### config.mk
export PLATFORM = asap7
export DESIGN_NAME = bip_result_tx
export DESIGN_NICKNAME = d
export VERILOG_FILES = /design/src/rtl/bip_result_tx.sv
export SDC_FILE = /design/constraint.sdc
export NUM_CORES = 1
export LEC_CHECK = 0
export BUFFER_PORTS_ARGS = -buffer_cell BUFx2_ASAP7_75t_R
export CORE_ASPECT_RATIO = 0.5
export CORE_MARGIN = 1
export CORE_UTILIZATION = 47
export CORNER = BC
export CTS_BUF_LIST = BUFx2_ASAP7_75t_R
export DETAILED_ROUTE_END_ITERATION = 12
export GPL_ROUTABILITY_DRIVEN = 0
export PLACE_DENSITY = 0.73
export SKIP_LAST_GASP = 1
export SYNTH_ARGS = -nofsm -noshare
export SYNTH_HDL_FRONTEND = slang
export SYNTH_SLANG_ARGS = --single-unit
### constraint.sdc
# times in ps, capacitances in fF
create_clock -name i_clock -period 390 [get_ports i_clock]
set_input_delay 58.5 -clock i_clock [delete_from_list [all_inputs] [get_ports i_clock]]
set_output_delay 58.5 -clock i_clock [all_outputs]
set_load 0.5 [all_outputs]
### src/rtl/bip_result_tx.sv
// Result transmitter for the BIP core: snapshots accumulator, PC and run length
// when the program finishes and sends them as a 7-byte 8N1 serial frame.
module bip_result_tx #(
  parameter int          NB_INSTRUCTION = 16,
  parameter int          NB_ADDR        = 11,
  parameter int          NB_CYCLES      = 16,
  parameter int          CLKS_PER_BIT   = 16,
  parameter logic [7:0]  HEADER         = 8'hA5
) (
  input  logic                      i_clock,
  input  logic                      i_reset,
  input  logic [NB_INSTRUCTION-1:0] i_accumulator,
  input  logic [NB_ADDR-1:0]        i_program_counter,
  input  logic                      i_program_done,
  output logic                      o_tx,
  output logic                      o_busy,
  output logic                      o_frame_done
);

  localparam int               NB_CLK    = (CLKS_PER_BIT > 2) ? $clog2(CLKS_PER_BIT) : 1;
  localparam logic [NB_CLK-1:0] CLK_LAST = NB_CLK'(CLKS_PER_BIT - 1);
  localparam logic [NB_CYCLES-1:0] CYC_MAX = {NB_CYCLES{1'b1}};

  typedef enum logic [1:0] {
    IDLE,
    START,
    DATA,
    STOP
  } state_t;

  state_t                    state;
  logic                      done_d;
  logic                      trig;
  logic [NB_CYCLES-1:0]      cycle_cnt;
  logic [NB_INSTRUCTION-1:0] acc_s;
  logic [NB_ADDR-1:0]        pc_s;
  logic [NB_CYCLES-1:0]      cyc_s;
  logic [15:0]               pc_ext;
  logic [15:0]               cyc_ext;
  logic [2:0]                byte_idx;
  logic [2:0]                bit_idx;
  logic [NB_CLK-1:0]         clk_cnt;
  logic [7:0]                cur_byte;
  logic                      bit_last;

  assign trig     = i_program_done & ~done_d;
  assign pc_ext   = 16'(pc_s);
  assign cyc_ext  = 16'(cyc_s);
  assign bit_last = (clk_cnt == CLK_LAST);

  // Run-length counter: counts done-low clocks and sticks at full scale.
  always_ff @(posedge i_clock) begin
    if (i_reset) begin
      cycle_cnt <= '0;
    end else if (!i_program_done && cycle_cnt != CYC_MAX) begin
      cycle_cnt <= cycle_cnt + NB_CYCLES'(1);
    end
  end

  always_comb begin
    cur_byte = HEADER;
    case (byte_idx)
      3'd0:    cur_byte = HEADER;
      3'd1:    cur_byte = acc_s[15:8];
      3'd2:    cur_byte = acc_s[7:0];
      3'd3:    cur_byte = pc_ext[15:8];
      3'd4:    cur_byte = pc_ext[7:0];
      3'd5:    cur_byte = cyc_ext[15:8];
      3'd6:    cur_byte = cyc_ext[7:0];
      default: cur_byte = HEADER;
    endcase
  end

  // o_tx is loaded one step ahead so each bit value appears on the edge its slot begins.
  always_ff @(posedge i_clock) begin
    if (i_reset) begin
      state        <= IDLE;
      o_tx         <= 1'b1;
      o_busy       <= 1'b0;
      o_frame_done <= 1'b0;
      done_d       <= 1'b0;
      byte_idx     <= '0;
      bit_idx      <= '0;
      clk_cnt      <= '0;
    end else begin
      done_d       <= i_program_done;
      o_frame_done <= 1'b0;
      case (state)
        IDLE: begin
          o_tx <= 1'b1;
          if (trig) begin
            acc_s    <= i_accumulator;
            pc_s     <= i_program_counter;
            cyc_s    <= cycle_cnt;
            state    <= START;
            byte_idx <= '0;
            bit_idx  <= '0;
            clk_cnt  <= '0;
            o_tx     <= 1'b0;
            o_busy   <= 1'b1;
          end
        end
        START: begin
          if (bit_last) begin
            clk_cnt <= '0;
            bit_idx <= '0;
            o_tx    <= cur_byte[0];
            state   <= DATA;
          end else begin
            clk_cnt <= clk_cnt + NB_CLK'(1);
          end
        end
        DATA: begin
          if (bit_last) begin
            clk_cnt <= '0;
            if (bit_idx == 3'd7) begin
              o_tx  <= 1'b1;
              state <= STOP;
            end else begin
              bit_idx <= bit_idx + 3'd1;
              o_tx    <= cur_byte[bit_idx + 3'd1];
            end
          end else begin
            clk_cnt <= clk_cnt + NB_CLK'(1);
          end
        end
        STOP: begin
          if (bit_last) begin
            clk_cnt <= '0;
            if (byte_idx != 3'd6) begin
              byte_idx <= byte_idx + 3'd1;
              o_tx     <= 1'b0;
              state    <= START;
            end else begin
              o_tx         <= 1'b1;
              o_busy       <= 1'b0;
              o_frame_done <= 1'b1;
              state        <= IDLE;
            end
          end else begin
            clk_cnt <= clk_cnt + NB_CLK'(1);
          end
        end
        default: begin
          state <= IDLE;
          o_tx  <= 1'b1;
        end
      endcase
    end
  end

endmodule

### asap7_excerpts/config.mk
# Excerpt of asap7/config.mk
# The design's config.mk overrides what is set with ?=.
export DONT_USE_CELLS          = *x1p*_ASAP7* *xp*_ASAP7*
export DONT_USE_CELLS          += SDF* ICG*
export IO_PLACER_H             ?= M4
export IO_PLACER_V             ?= M5
export MIN_ROUTING_LAYER       ?= M2
export MIN_CLK_ROUTING_LAYER   ?= M4
export MAX_ROUTING_LAYER       ?= M7
### asap7_excerpts/tech.lef
# Excerpt of asap7/lef/asap7_tech_1x_201209.lef
LAYER M2
  TYPE ROUTING ;
  DIRECTION HORIZONTAL ;
  WIDTH 0.018 ;
  PITCH 0.045 0.036 ;
END M2
LAYER M3
  TYPE ROUTING ;
  DIRECTION VERTICAL ;
  PITCH 0.036 ;
  WIDTH 0.018 ;
END M3
LAYER M4
  TYPE ROUTING ;
  DIRECTION HORIZONTAL ;
  PITCH 0.048 ;
  WIDTH 0.024 ;
END M4
LAYER M5
  TYPE ROUTING ;
  DIRECTION VERTICAL ;
  PITCH 0.048 ;
  WIDTH 0.024 ;
END M5
LAYER M6
  TYPE ROUTING ;
  DIRECTION HORIZONTAL ;
  PITCH 0.064 ;
  WIDTH 0.032 ;
END M6
LAYER M7
  TYPE ROUTING ;
  DIRECTION VERTICAL ;
  PITCH 0.064 ;
  WIDTH 0.032 ;
  TYPE ROUTING ;
  DIRECTION VERTICAL ;
END M7
# Excerpt of asap7/lef/asap7sc7p5t_28_R_1x_220121a.lef
SITE asap7sc7p5t
  CLASS CORE ;
  SIZE 0.054 BY 0.270 ;
END asap7sc7p5t
### asap7_excerpts/setRC.tcl
# Excerpt of asap7/setRC.tcl
# Resistance in kohm and capacitance in fF, per um of wire. Final timing uses extracted values instead.
set_layer_rc -layer M2 -resistance 4.62311E-02 -capacitance 1.84542E-01
set_layer_rc -layer M3 -resistance 3.63251E-02 -capacitance 1.53955E-01
set_layer_rc -layer M4 -resistance 2.03083E-02 -capacitance 1.89434E-01
set_layer_rc -layer M5 -resistance 1.93005E-02 -capacitance 1.71593E-01
set_layer_rc -layer M6 -resistance 1.18619E-02 -capacitance 1.76146E-01
set_layer_rc -layer M7 -resistance 1.25311E-02 -capacitance 1.47030E-01
set_wire_rc -signal -resistance 3.23151E-02 -capacitance 1.73323E-01
set_wire_rc -clock -resistance 5.13971E-02 -capacitance 1.44549E-01
### asap7_excerpts/cells.lib
/* Excerpt of the cell library that the flow read, with its values unchanged. It holds, for a
   selection of cell families, the type with the most total area after synthesis of the first run.
   Some cells of the worst setup path after layout of the first run are included. Delay tables are
   given for some arcs of that path, cut to the rows and columns near its slews and loads. The other
   tables are samples, cut to their first index points. Units and nominal conditions, the same in
   each file, are given once. Everything else is left out. */
/* asap7/lib/NLDM/asap7sc7p5t_AO_RVT_FF_nldm_211120.lib.gz */
library (asap7sc7p5t_AO_RVT_FF_nldm_211120) {
  delay_model : table_lookup;
  capacitive_load_unit (1,ff);
  leakage_power_unit : "1pW";
  time_unit : "1ps";
  voltage_unit : "1V";
  nom_temperature : 0;
  nom_voltage : 0.77;
  operating_conditions (PVT_0P77V_0C) {
    process : 1;
    temperature : 0;
    voltage : 0.77;
  }
  cell (AO21x1_ASAP7_75t_R) {
    area : 0.08748;
    leakage_power () {
      value : 82.0151;
    }
    pin (Y) {
      direction : output;
      function : "(A1 * A2) + (B)";
    }
    pin (A1) {
      direction : input;
      capacitance : 0.620008;
      rise_capacitance : 0.620008;
      fall_capacitance : 0.611597;
    }
    pin (A2) {
      direction : input;
      capacitance : 0.634173;
      rise_capacitance : 0.634173;
      fall_capacitance : 0.634001;
    }
    pin (B) {
      direction : input;
      capacitance : 0.634463;
      rise_capacitance : 0.626818;
      fall_capacitance : 0.634463;
    }
  }
}
/* asap7/lib/NLDM/asap7sc7p5t_INVBUF_RVT_FF_nldm_220122.lib.gz */
library (asap7sc7p5t_INVBUF_RVT_FF_nldm_211120) {
  lu_table_template (delay_template_7x7_x1) {
    variable_1 : input_net_transition;
    variable_2 : total_output_net_capacitance;
  }
  cell (BUFx6f_ASAP7_75t_R) {
    area : 0.1458;
    pin (Y) {
      direction : output;
      function : "A";
      timing () {
        related_pin : "A";
        timing_sense : positive_unate;
        timing_type : combinational;
        cell_fall (delay_template_7x7_x1) {
          index_1 ("10, 20, 40");
          index_2 ("11.52, 23.04, 46.08, 92.16");
          values ( \
            "17.745, 22.5971, 31.841, 50.0699", \
            "20.795, 25.6444, 34.9128, 53.1437", \
            "25.426, 30.38, 39.6808, 57.9089" \
          );
        }
      }
    }
    pin (A) {
      direction : input;
      capacitance : 1.33316;
      rise_capacitance : 1.33316;
      fall_capacitance : 1.32962;
    }
  }
}
/* asap7/lib/NLDM/asap7sc7p5t_SIMPLE_RVT_FF_nldm_211120.lib.gz */
library (asap7sc7p5t_SIMPLE_RVT_FF_nldm_250407) {
  lu_table_template (delay_template_7x7) {
    variable_1 : input_net_transition;
    variable_2 : total_output_net_capacitance;
  }
  cell (AND2x2_ASAP7_75t_R) {
    area : 0.08748;
    pin (Y) {
      direction : output;
      function : "(A * B)";
      timing () {
        related_pin : "B";
        timing_sense : positive_unate;
        timing_type : combinational;
        cell_fall (delay_template_7x7) {
          index_1 ("40, 80");
          index_2 ("5.76, 11.52");
          values ( \
            "29.8863, 36.932", \
            "37.0757, 44.2087" \
          );
        }
      }
    }
    pin (A) {
      direction : input;
      capacitance : 0.565527;
      rise_capacitance : 0.565527;
      fall_capacitance : 0.554236;
    }
    pin (B) {
      direction : input;
      capacitance : 0.577011;
      rise_capacitance : 0.576139;
      fall_capacitance : 0.577011;
    }
  }
  cell (NOR2x1_ASAP7_75t_R) {
    area : 0.08748;
    cell_leakage_power : 45.8729;
    leakage_power () {
      value : 45.8729;
    }
    pin (Y) {
      direction : output;
      function : "(!A * !B)";
      timing () {
        related_pin : "B";
        timing_sense : negative_unate;
        timing_type : combinational;
        cell_rise (delay_template_7x7) {
          index_1 ("40, 80");
          index_2 ("0.72, 1.44");
          values ( \
            "11.4874, 15.1058", \
            "14.5919, 19.3293" \
          );
        }
      }
    }
    pin (A) {
      direction : input;
      capacitance : 1.08944;
      rise_capacitance : 1.05275;
      fall_capacitance : 1.08944;
    }
    pin (B) {
      direction : input;
      capacitance : 1.10419;
      rise_capacitance : 1.10419;
      fall_capacitance : 1.10223;
    }
  }
}
/* asap7/lib/NLDM/asap7sc7p5t_SEQ_RVT_FF_nldm_220123.lib */
library (asap7sc7p5t_SEQ_RVT_FF_nldm_220123) {
  lu_table_template (delay_template_7x7) {
    variable_1 : input_net_transition;
    variable_2 : total_output_net_capacitance;
  }
  power_lut_template (passive_power_template_7x1) {
    variable_1 : input_transition_time;
  }
  cell (DFFHQNx1_ASAP7_75t_R) {
    area : 0.2916;
    leakage_power () {
      value : 150.698;
    }
    pin (QN) {
      direction : output;
      function : "IQN";
      timing () {
        related_pin : "CLK";
        timing_sense : non_unate;
        timing_type : rising_edge;
        cell_fall (delay_template_7x7) {
          index_1 ("20, 40, 80");
          index_2 ("5.76, 11.52, 23.04");
          values ( \
            "54.6668, 69.46, 96.7046", \
            "58.5865, 73.3693, 100.627", \
            "63.7651, 78.5317, 105.809" \
          );
        }
      }
    }
    pin (CLK) {
      direction : input;
      capacitance : 0.52201;
      rise_capacitance : 0.517449;
      fall_capacitance : 0.52201;
      internal_power () {
        when : "(!D * !QN)";
        fall_power (passive_power_template_7x1) {
          index_1 ("5, 10, 20");
          values ( \
            "0.729938, 0.724046, 0.718802" \
          );
        }
      }
    }
    pin (D) {
      direction : input;
      capacitance : 0.62135;
      rise_capacitance : 0.62135;
      fall_capacitance : 0.619256;
    }
    ff (IQN,IQNN) {
      clocked_on : "CLK";
      next_state : "!D";
    }
  }
}
# The excerpt's cells in the synthesized netlist of the first run
[synth_cells_by_type]
columns = ["cell", "n", "area_um2"]
rows = [
  ["DFFHQNx1", 75, 21.870],
  ["AO21x1", 55, 4.811],
  ["NOR2x1", 37, 3.237],
  ["AND2x2", 26, 2.274],
  ["types not in the excerpt (25)", 215, 20.164],
  ["total", 408, 52.357],
]

# Cell delays on the worst setup path of the routed design of the first run
# Extracted parasitics: loads include the wires, and delays are computed at the effective capacitance, not at the whole load.
[layout_launch]
kind = "flip-flop to flip-flop"
launch_clk_at_ps = 47.7
[layout_path_arcs]
columns = ["cell", "arc", "edge_in_out", "input_wire_delay_ps", "input_transition_ps", "load_fF", "arc_delay_ps"]
rows = [
  ["DFFHQNx1", "CLK->QN", "rise->fall", 0.0, 28.1, 11.27, 69.5],
  ["NAND2x1", "B->Y", "fall->rise", 2.1, 67.7, 5.25, 37.1],
  ["NOR2x1", "A->Y", "rise->fall", 0.5, 47.8, 12.76, 48.0],
  ["AND2x2", "B->Y", "fall->fall", 2.3, 75.4, 7.11, 37.7],
  ["BUFx6f", "A->Y", "fall->fall", 0.7, 23.2, 46.05, 26.5],
  ["NOR2x1", "B->Y", "fall->rise", 16.8, 69.0, 0.66, 13.4],
  ["AO21x1", "B->Y", "rise->rise", 0.0, 17.7, 0.90, 14.0],
]
[layout_capture]
arrival_ps = 316.4
required_ps = 429.1
setup_slack_ps = 112.7

==> metrics.txt, run 1 <==
Critical Path Most Common Cell=NOR2x1; most frequent cells in the layout=75 x DFFHQNx1, 55 x AO21x1, 41 x BUFx2, 37 x NOR2x1, 35 x OR3x1; Die ar.=160.2 sq um; Setup crit start=state[1]$_SDFFE_PP0P_; WP data arrival=316 ps; root buffer cell=BUFx2; Netlist cell types=29; Mapped Nets=438; Antenna diodes=0; commonest non-fill, non-tap cell in the layout=DFFHQNx1; fmax=3.606 GHz; drt pass-1 iters=4; number of global-route vias before repair=3185; Crit. End Element=register; Non-Filler Instances=489; # hold bufs at CTS=0; Worst Clk Skew=4.370 ps; Worst-Margin Slew=138.9 ps; postcts setup bufs=0; H-Tree Depth=3; placed insts=473; remaining global-route overflow=0; chip width=16.93 um; minimum clock period=277.3 ps; Power per Cell Area=11390 mW/mm^2; Iteration-0 DRC Markers=82; critical path's top delay family=simple AND/OR/NAND/NOR gates; Total Routed Length=960 um; top cells by area, synth=DFFHQNx1 42%, AO21x1 9.2%, NOR2x1 6.2%; largest net degree at the start of global routing=49; M4 wire len=85 um; vias post-DR=3574; worst endpoint required time=429 ps; Worst R2R Path Depth=6; Seq/Total Area, Yosys=41.77%; Fin Setup TNS=0 ps; drt drc=0; Worst path max stage delay=70 ps; row count=27; Initial Util=48.36%; Rel. slew slack=56.59%; crit share post-route=71.10%; total CTS buffers=9; # port buffers=32; Worst-Skew Late Latency=48 ps; synth warn=1; clk buf depth=2; WP buf/inv=1; cell taking the most area after synthesis=DFFHQNx1; status=finished, final reports clean; Boundary Pins=33; max cap viols=0; HP Class=in2reg; first-pass GRT wire length=1541 um; post-CTS sizing=0; Fin. Hold Viols=0; antenna viol nets, final=0; critical path depth=6; Worst R2R Start=state[1]$_SDFFE_PP0P_; Area Growth Syn to Fin=7.017%; Slew Viols, Final=0; Yosys reg bits=75; Vias/cell=7.309; Sink Count=75; filler instances=589; DIE HEIGHT=9.463 um; Synth top area share=41.77%; Mapped Cells=408; VDD IR max=2.811 mV; Mapped Area=52.36 sq um; total track usage=7.612%; proportion of layout cells with a drive suffix above 1=26.44%; RSZ-0062 raised after global routing=no; CTS tree=built; R2R setup slack=113 ps; Leak Pwr=34.66 nW; CP startpoint kind=register; WL/cell=1.963 um; Slowest cell on crit path=DFFHQNx1; Async SR Flop Fraction=0%; synthesized area per cell=0.1283 sq um; Primary FF master, synth=DFFHQNx1; placed wire-length estimate=689.1 um; routed wl M3=398 um; cells along the critical path=NAND2x1, NOR2x1, AND2x2, BUFx6f, NOR2x1, AO21x1; WS Path Type=reg2reg; Worst Path Max Fanout=48; Post-Route Utilization=51.76%; Worst Setup EP=acc_s[3]$_DFFE_PP_; Final nets=460; Worst-path clk slew=31 ps; hold path depth=2; Final Setup Violations=0; M2 Routed Length=449 um; Core ar.=108.3 sq um; worst r2r dst=acc_s[3]$_DFFE_PP_
==> where the power goes <==
part	switching, mW	leakage (nW)	total [mW]	internal, mW
Combinational	0.0426	22.1	0.102	0.0592
Clock	0.110	0.766	0.151	0.0414
Sequential	0.0343	11.8	0.385	0.351
Total	0.187	34.7	0.638	0.451
==> flip-flops by register name, indices dropped and copies added (netlist names) <==
register / flops
o_frame_done: 1
cyc_ext: 16
clk_cnt: 4
pc_s: 11
done_d: 1
state: 2
o_busy: 1
bit_idx: 3
acc_s: 16
cycle_cnt: 16
byte_idx: 3
o_tx: 1
==> Yosys cell counts, drive strengths merged (3+ instances only) <==
cell type  number
AND3           31
OR3            35
INV            19
NAND2          22
OR4             7
DFFHQN         75
AND5            3
AOI21          20
OA211           5
NOR2           37
AND2           26
OR2            10
OA33            3
OA21           12
OAI21           6
AO21           55
BUF            24
XOR2            3
==> logic make-up after synthesis <==
family | after synthesis | synth area share [%]
xor+xnor | 5 | 1.532
buf+inv | 43 | 4.929
simple gates | 176 | 30.08
compound gates | 109 | 21.69
flops | 75 | 41.77
==> worst min-delay path by stage <==
stage                     slack, ps             startpoint                     to
final                            19  i_program_counter[10]     pc_s[10]$_DFFE_PP_
after global routing             17   i_program_counter[2]      pc_s[2]$_DFFE_PP_
after CTS                        18  i_program_counter[10]     pc_s[10]$_DFFE_PP_
after floorplan                  34  cyc_ext[13]$_DFFE_PP_  cyc_ext[13]$_DFFE_PP_
after detailed placement         37   cyc_ext[0]$_DFFE_PP_   cyc_ext[0]$_DFFE_PP_
after global placement           36   cyc_ext[2]$_DFFE_PP_   cyc_ext[2]$_DFFE_PP_
==> metrics by stage <==
step	area [sq um]	hold slack, ps	worst slack [ps]	power [mW]
2_1_floorplan	52.36	34.04	168.1	0.4787
3_3_place_gp	54.84	35.64	125.7	0.4961
3_5_place_dp	54.84	36.53	122.0	0.4972
4_1_cts	56.03	18.28	121.5	0.6413
5_1_grt	56.03	16.92	100.5	0.6577
6_report	56.03	19.40	112.7	0.6379
==> cell type report <==
class                           count  area, sq um  area share (%)
Timing Repair Buffer               35        2.654           4.736
Clock inverter                      7       0.5395          0.9628
Inverter                           19       0.8311           1.483
Sequential cell                    75        21.87           39.03
Multi-Input combinational cell    290        27.91           49.80
Tap cell                           54        1.575           2.810
Clock buffer                        9       0.6561           1.171
==> routing by layer <==
metal  GRT usage, %  vias up  share of wire, %
M5            2.440        0               2.8
M1                -     1464                 -
M4            2.416       27               8.9
M6                0        0                 0
M2            19.89     1915                47
M7                0        -                 0
M3            12.59      168                41
(Power assumes the default switching activity.)
==> run 2: changes to the inputs <==
--- a/config.mk
+++ b/config.mk
@@ -5,6 +5,7 @@
 export SDC_FILE = /design/constraint.sdc
 export NUM_CORES = 1
 export LEC_CHECK = 0
+export ABC_AREA = 1
 export BUFFER_PORTS_ARGS = -buffer_cell BUFx2_ASAP7_75t_R
 export CORE_ASPECT_RATIO = 0.5
 export CORE_MARGIN = 1
@@ -13,7 +14,7 @@
 export CTS_BUF_LIST = BUFx2_ASAP7_75t_R
 export DETAILED_ROUTE_END_ITERATION = 12
 export GPL_ROUTABILITY_DRIVEN = 0
-export PLACE_DENSITY = 0.73
+export PLACE_DENSITY = 0.75
 export SKIP_LAST_GASP = 1
 export SYNTH_ARGS = -nofsm -noshare
 export SYNTH_HDL_FRONTEND = slang
==> constraint.sdc (replaced) <==
# times in ps, capacitances in fF
create_clock -name i_clock -period 250 [get_ports i_clock]
set_input_delay 37.5 -clock i_clock [delete_from_list [all_inputs] [get_ports i_clock]]
set_output_delay 37.5 -clock i_clock [all_outputs]
set_load 0.5 [all_outputs]
==> metrics.txt, run 2 <==
Final Setup Violations=0 (unchanged); WP buf/inv=1 (unchanged); Synth top area share=37.19% (-4.6 points); row count=28 (+3.7%); Critical Path Most Common Cell=NAND2x2; Worst-Skew Late Latency=48 ps (about the same); Mapped Area=58.80 sq um (+12%); Worst Path Max Fanout=12 (-75%); Worst path max stage delay=52 ps (-18 ps); Placed Area=63.00 sq um (+15%); Total Routed Length=973 um (+1.4%); Final nets=564 (+23%); Yosys reg bits=75 (unchanged); synth warn=1 (unchanged); Core ar.=119.2 sq um (+10%); vias post-DR=3889 (+8.8%); fmax=4.235 GHz (+17%); Fin. Hold Viols=0 (unchanged); commonest non-fill, non-tap cell in the layout=NAND2x1; max cap viols=0 (unchanged); most frequent cell after synthesis=NAND2x1; Power per Cell Area=25700 mW/mm^2 (+130%); total track usage=7.056% (-0.56 points); Worst Clk Skew=4.677 ps (+0.3073 ps); antenna viol nets, final=0 (unchanged); most frequent cells in the layout=79 x NAND2x1, 75 x DFFHQNx1, 64 x INVx1, 59 x BUFx2, 50 x NOR2x1; minimum clock period=236.1 ps (-41.17 ps); remaining global-route overflow=0 (unchanged); Mapped Cells=473 (+16%); Crit. End Element=register; Worst-path clk slew=27 ps (-4 ps); Slowest cell on crit path=DFFHQNx1; # port buffers=32 (unchanged); top cells by area, synth=DFFHQNx1 37%, NAND2x1 12%, NOR2x1 7.4%; Min Hold Slack=9.351 ps (-10.05 ps); HP Class=in2reg; Area Growth Syn to Fin=11.13%; Primary FF master, synth=DFFHQNx1; crit share post-route=94.45% (+23 points); post-layout power=1.679 mW (+160%); Async SR Flop Fraction=0% (unchanged); chip width=17.82 um (+5.3%); critical path's top delay family=simple AND/OR/NAND/NOR gates; WS Path Type=reg2reg; most frequent cells after synthesis=80 x NAND2x1, 75 x DFFHQNx1, 64 x INVx1, 50 x NOR2x1, 32 x AO21x1; Seq/Total Area, Yosys=37.19% (-4.6 points); placed wire-length estimate=761.5 um (+11%); post-CTS sizing=0 (unchanged); Rel. slew slack=78.75% (+22 points); Worst-Margin Slew=68.00 ps (-70.92 ps); Netlist cell types=33 (+14%); cell taking the most area after synthesis=DFFHQNx1; Initial Util=49.33% (+0.96 points); Fin Setup TNS=0 ps (unchanged); final instance area=65.35 sq um (+17%); drt pass-1 iters=3 (-1); Die ar.=176.6 sq um (+10%); Mapped Nets=503 (+15%); postcts setup bufs=0 (unchanged); worst endpoint required time=286 ps (-143 ps); synthesized area per cell=0.1243 sq um (-3.1%); VDD IR max=7.949 mV (+180%); CP startpoint kind=register; Iteration-0 DRC Markers=71 (-13%); clk buf depth=2 (unchanged); cells along the critical path=NOR2x2, AND2x4, NAND2x2, NOR2x2, NAND2x2, NOR3x2, NAND2x2, OAI21x1, INVx4, OAI21x1, AOI21x1; WP data arrival=273 ps (-44 ps); Antenna diodes=0 (unchanged); H-Tree Depth=3 (unchanged); Vias/cell=6.558 (-10%); largest net degree at the start of global routing=23 (-53%); DIE HEIGHT=9.909 um (+4.7%); CTS tree=built; Boundary Pins=33 (unchanged); Leak Pwr=39.93 nW (+15%); proportion of layout cells with a drive suffix above 1=27.19% (+0.75 points); status=finished, final reports clean; number of global-route vias before repair=3647 (+15%); first-pass GRT wire length=1615 um (+4.8%); Sink Count=75 (unchanged); Slew Viols, Final=0 (unchanged); root buffer cell=BUFx2; RSZ-0062 raised after global routing=no; WL/cell=1.641 um (-16%); # hold bufs at CTS=9 (+9); total CTS buffers=9 (unchanged); drt drc=0 (unchanged)
==> run 2: cell types whose count changed after synthesis, moves of 9 or more <==
cell	change
OA21x2	+17
INVx1	+45
OR3x1	-35
AND3x1	-10
OR2x2	-9
NAND2x1	+58
AO21x1	-23
NAND3x1	+14
NOR2x1	+13
AND2x2	-22
==> run 2: worst paths after layout <==
path                               from                    endpoint  slack, ps  cells past startpoint
max           cycle_cnt[1]$_SDFFE_PP0P_   cycle_cnt[9]$_SDFFE_PP0P_         14                     11
min                i_program_counter[0]           pc_s[0]$_DFFE_PP_          9                      3
max reg2reg   cycle_cnt[1]$_SDFFE_PP0P_   cycle_cnt[9]$_SDFFE_PP0P_         14                     11
min reg2reg  cycle_cnt[14]$_SDFFE_PP0P_  cycle_cnt[14]$_SDFFE_PP0P_         38                      1
==> run 2: stage by stage <==
| stage | cells | worst slack [ps] | utilization, % |
|---|---|---|---|
| after floorplan | 473 | 5.146 | - |
| after global placement | 561 | 14.54 | 52.85 |
| after detailed placement | 561 | 12.15 | 52.85 |
| after CTS | 584 | 13.76 | 54.27 |
| after global routing | 593 | 4.425 | 54.82 |
| final | 593 | 13.88 | 54.82 |
==> run 2: layer usage <==
layer	global-route usage, %	share of wire, %	wire [um]	vias up
M3	12.57	44	431	138
M1	-	-	-	1642
M2	17.12	45	434	2072
M5	2.574	4.3	42	0
M7	0	0	0	-
M6	0	0	0	0
M4	2.348	6.7	65	37
==> run 2: cell type report <==
class	instances	area (sq um)
flip-flops and latches	75	21.87
fillers	635	53.86
clock buffers	9	0.6561
repair buffers	69	5.482
well taps	56	1.633
clock inverters	5	0.3791
inverters	65	2.887
multi-input cells	314	32.44
==> run 2: cells by family after synthesis <==
family	synth area share, %
buffers and inverters	7.736
xor gates and xnor gates	3.000
DFF	37.19
AOI/OAI and AO/OA	20.83
and+or+nand+nor	31.24
==> run 2: worst register-to-register path: stages, from the launching register on <==
cell and delay, ps:
DFFHQNx1 52, NOR2x2 13, AND2x4 18, NAND2x2 10, NOR2x2 14, NAND2x2 15, NOR3x2 15, NAND2x2 12
OAI21x1 25, INVx4 28, OAI21x1 15, AOI21x1 10
==> run 2: power breakdown <==
part	internal (mW)	total (mW)	switching (mW)	leakage (nW)
sequential	0.698	0.810	0.112	11.8
combinational	0.311	0.648	0.338	27.5
clock	0.0590	0.220	0.161	0.652
==> run 3: changes to the inputs <==
--- a/config.mk
+++ b/config.mk
@@ -15,6 +15,7 @@
 export DETAILED_ROUTE_END_ITERATION = 12
 export GPL_ROUTABILITY_DRIVEN = 0
 export PLACE_DENSITY = 0.75
+export RECOVER_POWER = 25
 export SKIP_LAST_GASP = 1
 export SYNTH_ARGS = -nofsm -noshare
 export SYNTH_HDL_FRONTEND = slang
==> metrics.txt, run 3 (synthesized netlist as in run 2, its figures left out) <==
root buffer cell=BUFx2; Reg power frac=48.4% (about the same); cells along the critical path=NOR2x2, AND2x4, NAND2x2, NOR2x2, NAND2x2, NOR3x2, NAND2x2, OAI21x1, INVx4, OAI21x1, AOI21x1; Vias/cell=6.521 (-0.57%); Fin Setup TNS=0 ps (unchanged); first-pass GRT wire length=1615 um (unchanged); drt pass-1 iters=3 (unchanged); number of global-route vias before repair=3647 (unchanged); critical path depth=11 (unchanged); H-Tree Depth=3 (unchanged); Antenna diodes=0 (unchanged); DIE HEIGHT=9.909 um (unchanged); postcts setup bufs=0 (unchanged); worst endpoint required time=286 ps (about the same); # hold bufs at CTS=9 (unchanged); Worst path max stage delay=52 ps (about the same); Power per Cell Area=25660 mW/mm^2 (-0.13%); Crit. End Element=register; largest net degree at the start of global routing=23 (unchanged); VDD IR max=7.916 mV (-0.41%); remaining global-route overflow=0 (unchanged); GR Util M4=2.348% (unchanged); layer with the highest usage=M2; vias post-DR=3867 (-0.57%); Die ar.=176.6 sq um (unchanged); filler instances=636 (+0.16%); Rel. slew slack=70.66% (-8.1 points); Area Growth Syn to Fin=10.94%; worst r2r dst=cycle_cnt[9]$_SDFFE_PP0P_; hold path depth=3 (unchanged); post-layout power=1.674 mW (-0.31%); total track usage=7.056% (unchanged); Worst Path Max Fanout=12 (unchanged); Worst Clk Skew=4.711 ps (+0.03417 ps); Worst-Skew Late Latency=48 ps (about the same); Worst-path clk slew=27 ps (about the same); commonest non-fill, non-tap cell in the layout=NAND2x1; critical path's top delay family=simple AND/OR/NAND/NOR gates; antenna viol nets, final=0 (unchanged); Worst R2R Path Depth=11 (unchanged); Global Route M3 Usage=12.57% (unchanged); Core ar.=119.2 sq um (unchanged); Final nets=564 (unchanged); WP data arrival=273 ps (about the same); power share of the clock group=13.1% (about the same); Iteration-0 DRC Markers=67 (-5.6%); Leak Pwr=39.73 nW (-0.51%); Initial Util=49.33% (unchanged); Fin. Hold Viols=0 (unchanged); Comb power frac=38.4% (-0.2 points); post-CTS sizing=0 (unchanged); Final Setup Violations=0 (unchanged); total CTS buffers=9 (unchanged); Sink Count=75 (unchanged); fmax=4.231 GHz (about the same); max cap viols=0 (unchanged); minimum clock period=236.4 ps (+0.2297 ps); row count=28 (unchanged); Setup crit start=cycle_cnt[1]$_SDFFE_PP0P_; Worst R2R Start=cycle_cnt[1]$_SDFFE_PP0P_; WS Path Type=reg2reg; Slowest cell on crit path=DFFHQNx1; GRT M2 Usage=17.12% (unchanged); Switch Pwr=0.6084 mW (-0.46%); RSZ-0062 raised after global routing=no; WP buf/inv=1 (unchanged); internal power=1.066 mW (-0.22%); Worst Setup EP=cycle_cnt[9]$_SDFFE_PP0P_; most frequent cells in the layout=80 x NAND2x1, 75 x DFFHQNx1, 64 x INVx1, 63 x BUFx2, 50 x NOR2x1; chip width=17.82 um (unchanged); CP startpoint kind=register; clk buf depth=2 (unchanged); Boundary Pins=33 (unchanged); Slew Viols, Final=0 (unchanged); Worst-Margin Slew=93.90 ps (+25.90 ps); proportion of layout cells with a drive suffix above 1=27.00% (-0.19 points); HP Class=in2reg; Total Routed Length=974 um (+0.10%); placed wire-length estimate=761.5 um (unchanged); R2R setup slack=14 ps (about the same); status=finished, final reports clean; crit share post-route=94.54% (about the same); drt drc=0 (unchanged); switching part of the total power=36.34% (-0.055 points); critical hold path startpoint=i_program_counter[0]; # port buffers=32 (unchanged); Critical Path Most Common Cell=NAND2x2; WL/cell=1.642 um (+0.10%); CTS tree=built
[run 3: final cells by class]
type / instances / area, sq um / share of cell area [%]
clock buffer: 9 / 0.6561 / 1.006
clock inverter: 5 / 0.3791 / 0.5811
inverter: 65 / 2.887 / 4.426
multi-input combinational: 314 / 32.38 / 49.64
sequential: 75 / 21.87 / 33.53
tap: 56 / 1.633 / 2.503
timing repair buffer: 69 / 5.424 / 8.315
[run 3: per-stage QoR]
step | hold slack (ps) | util, % | worst slack, ps | instance area [sq um] | cells
final | 9.256 | 54.72 | 13.65 | 65.23 | 593
after global routing | 5.617 | 54.72 | 4.317 | 65.23 | 593
after CTS | 0.1136 | 54.27 | 13.76 | 64.69 | 584
after detailed placement | 37.30 | 52.85 | 12.15 | 63.00 | 561
after global placement | 36.30 | 52.85 | 14.54 | 63.00 | 561
after floorplan | 35.14 | - | 5.146 | 58.80 | 473
[run 3: worst reg2reg max path: cells and delay by family (launching register included)]
family,cells,stage delay (ps)
DFF,1,52
AOI/OAI and AO/OA,3,50
buffers and inverters,1,28
and+or+nand+nor,7,96
[run 3: how the worst min path moves through the flow]
stage                                      end  slack (ps)
floorplan           cycle_cnt[14]$_SDFFE_PP0P_          35
global placement    cycle_cnt[14]$_SDFFE_PP0P_          36
detailed placement  cycle_cnt[14]$_SDFFE_PP0P_          37
CTS                          pc_s[3]$_DFFE_PP_         0.1
global route               acc_s[12]$_DFFE_PP_           6
finish                       pc_s[0]$_DFFE_PP_           9
[run 3: routing by layer]
| metal | part of all wire [%] | wire [um] |
|---|---|---|
| M3 | 44 | 430 |
| M5 | 4.3 | 42 |
| M7 | 0 | 0 |
| M4 | 7.0 | 68 |
| M2 | 44 | 432 |
| M6 | 0 | 0 |
[run 3: power by group through the flow]
stage | logic, mW | registers [mW] | clock network, mW
2_1_floorplan | 0.580 | 0.811 | 0
3_3_place_gp | 0.637 | 0.830 | 0
3_5_place_dp | 0.642 | 0.829 | 0
4_1_cts | 0.646 | 0.811 | 0.223
5_1_grt | 0.676 | 0.818 | 0.236
6_report | 0.644 | 0.810 | 0.220
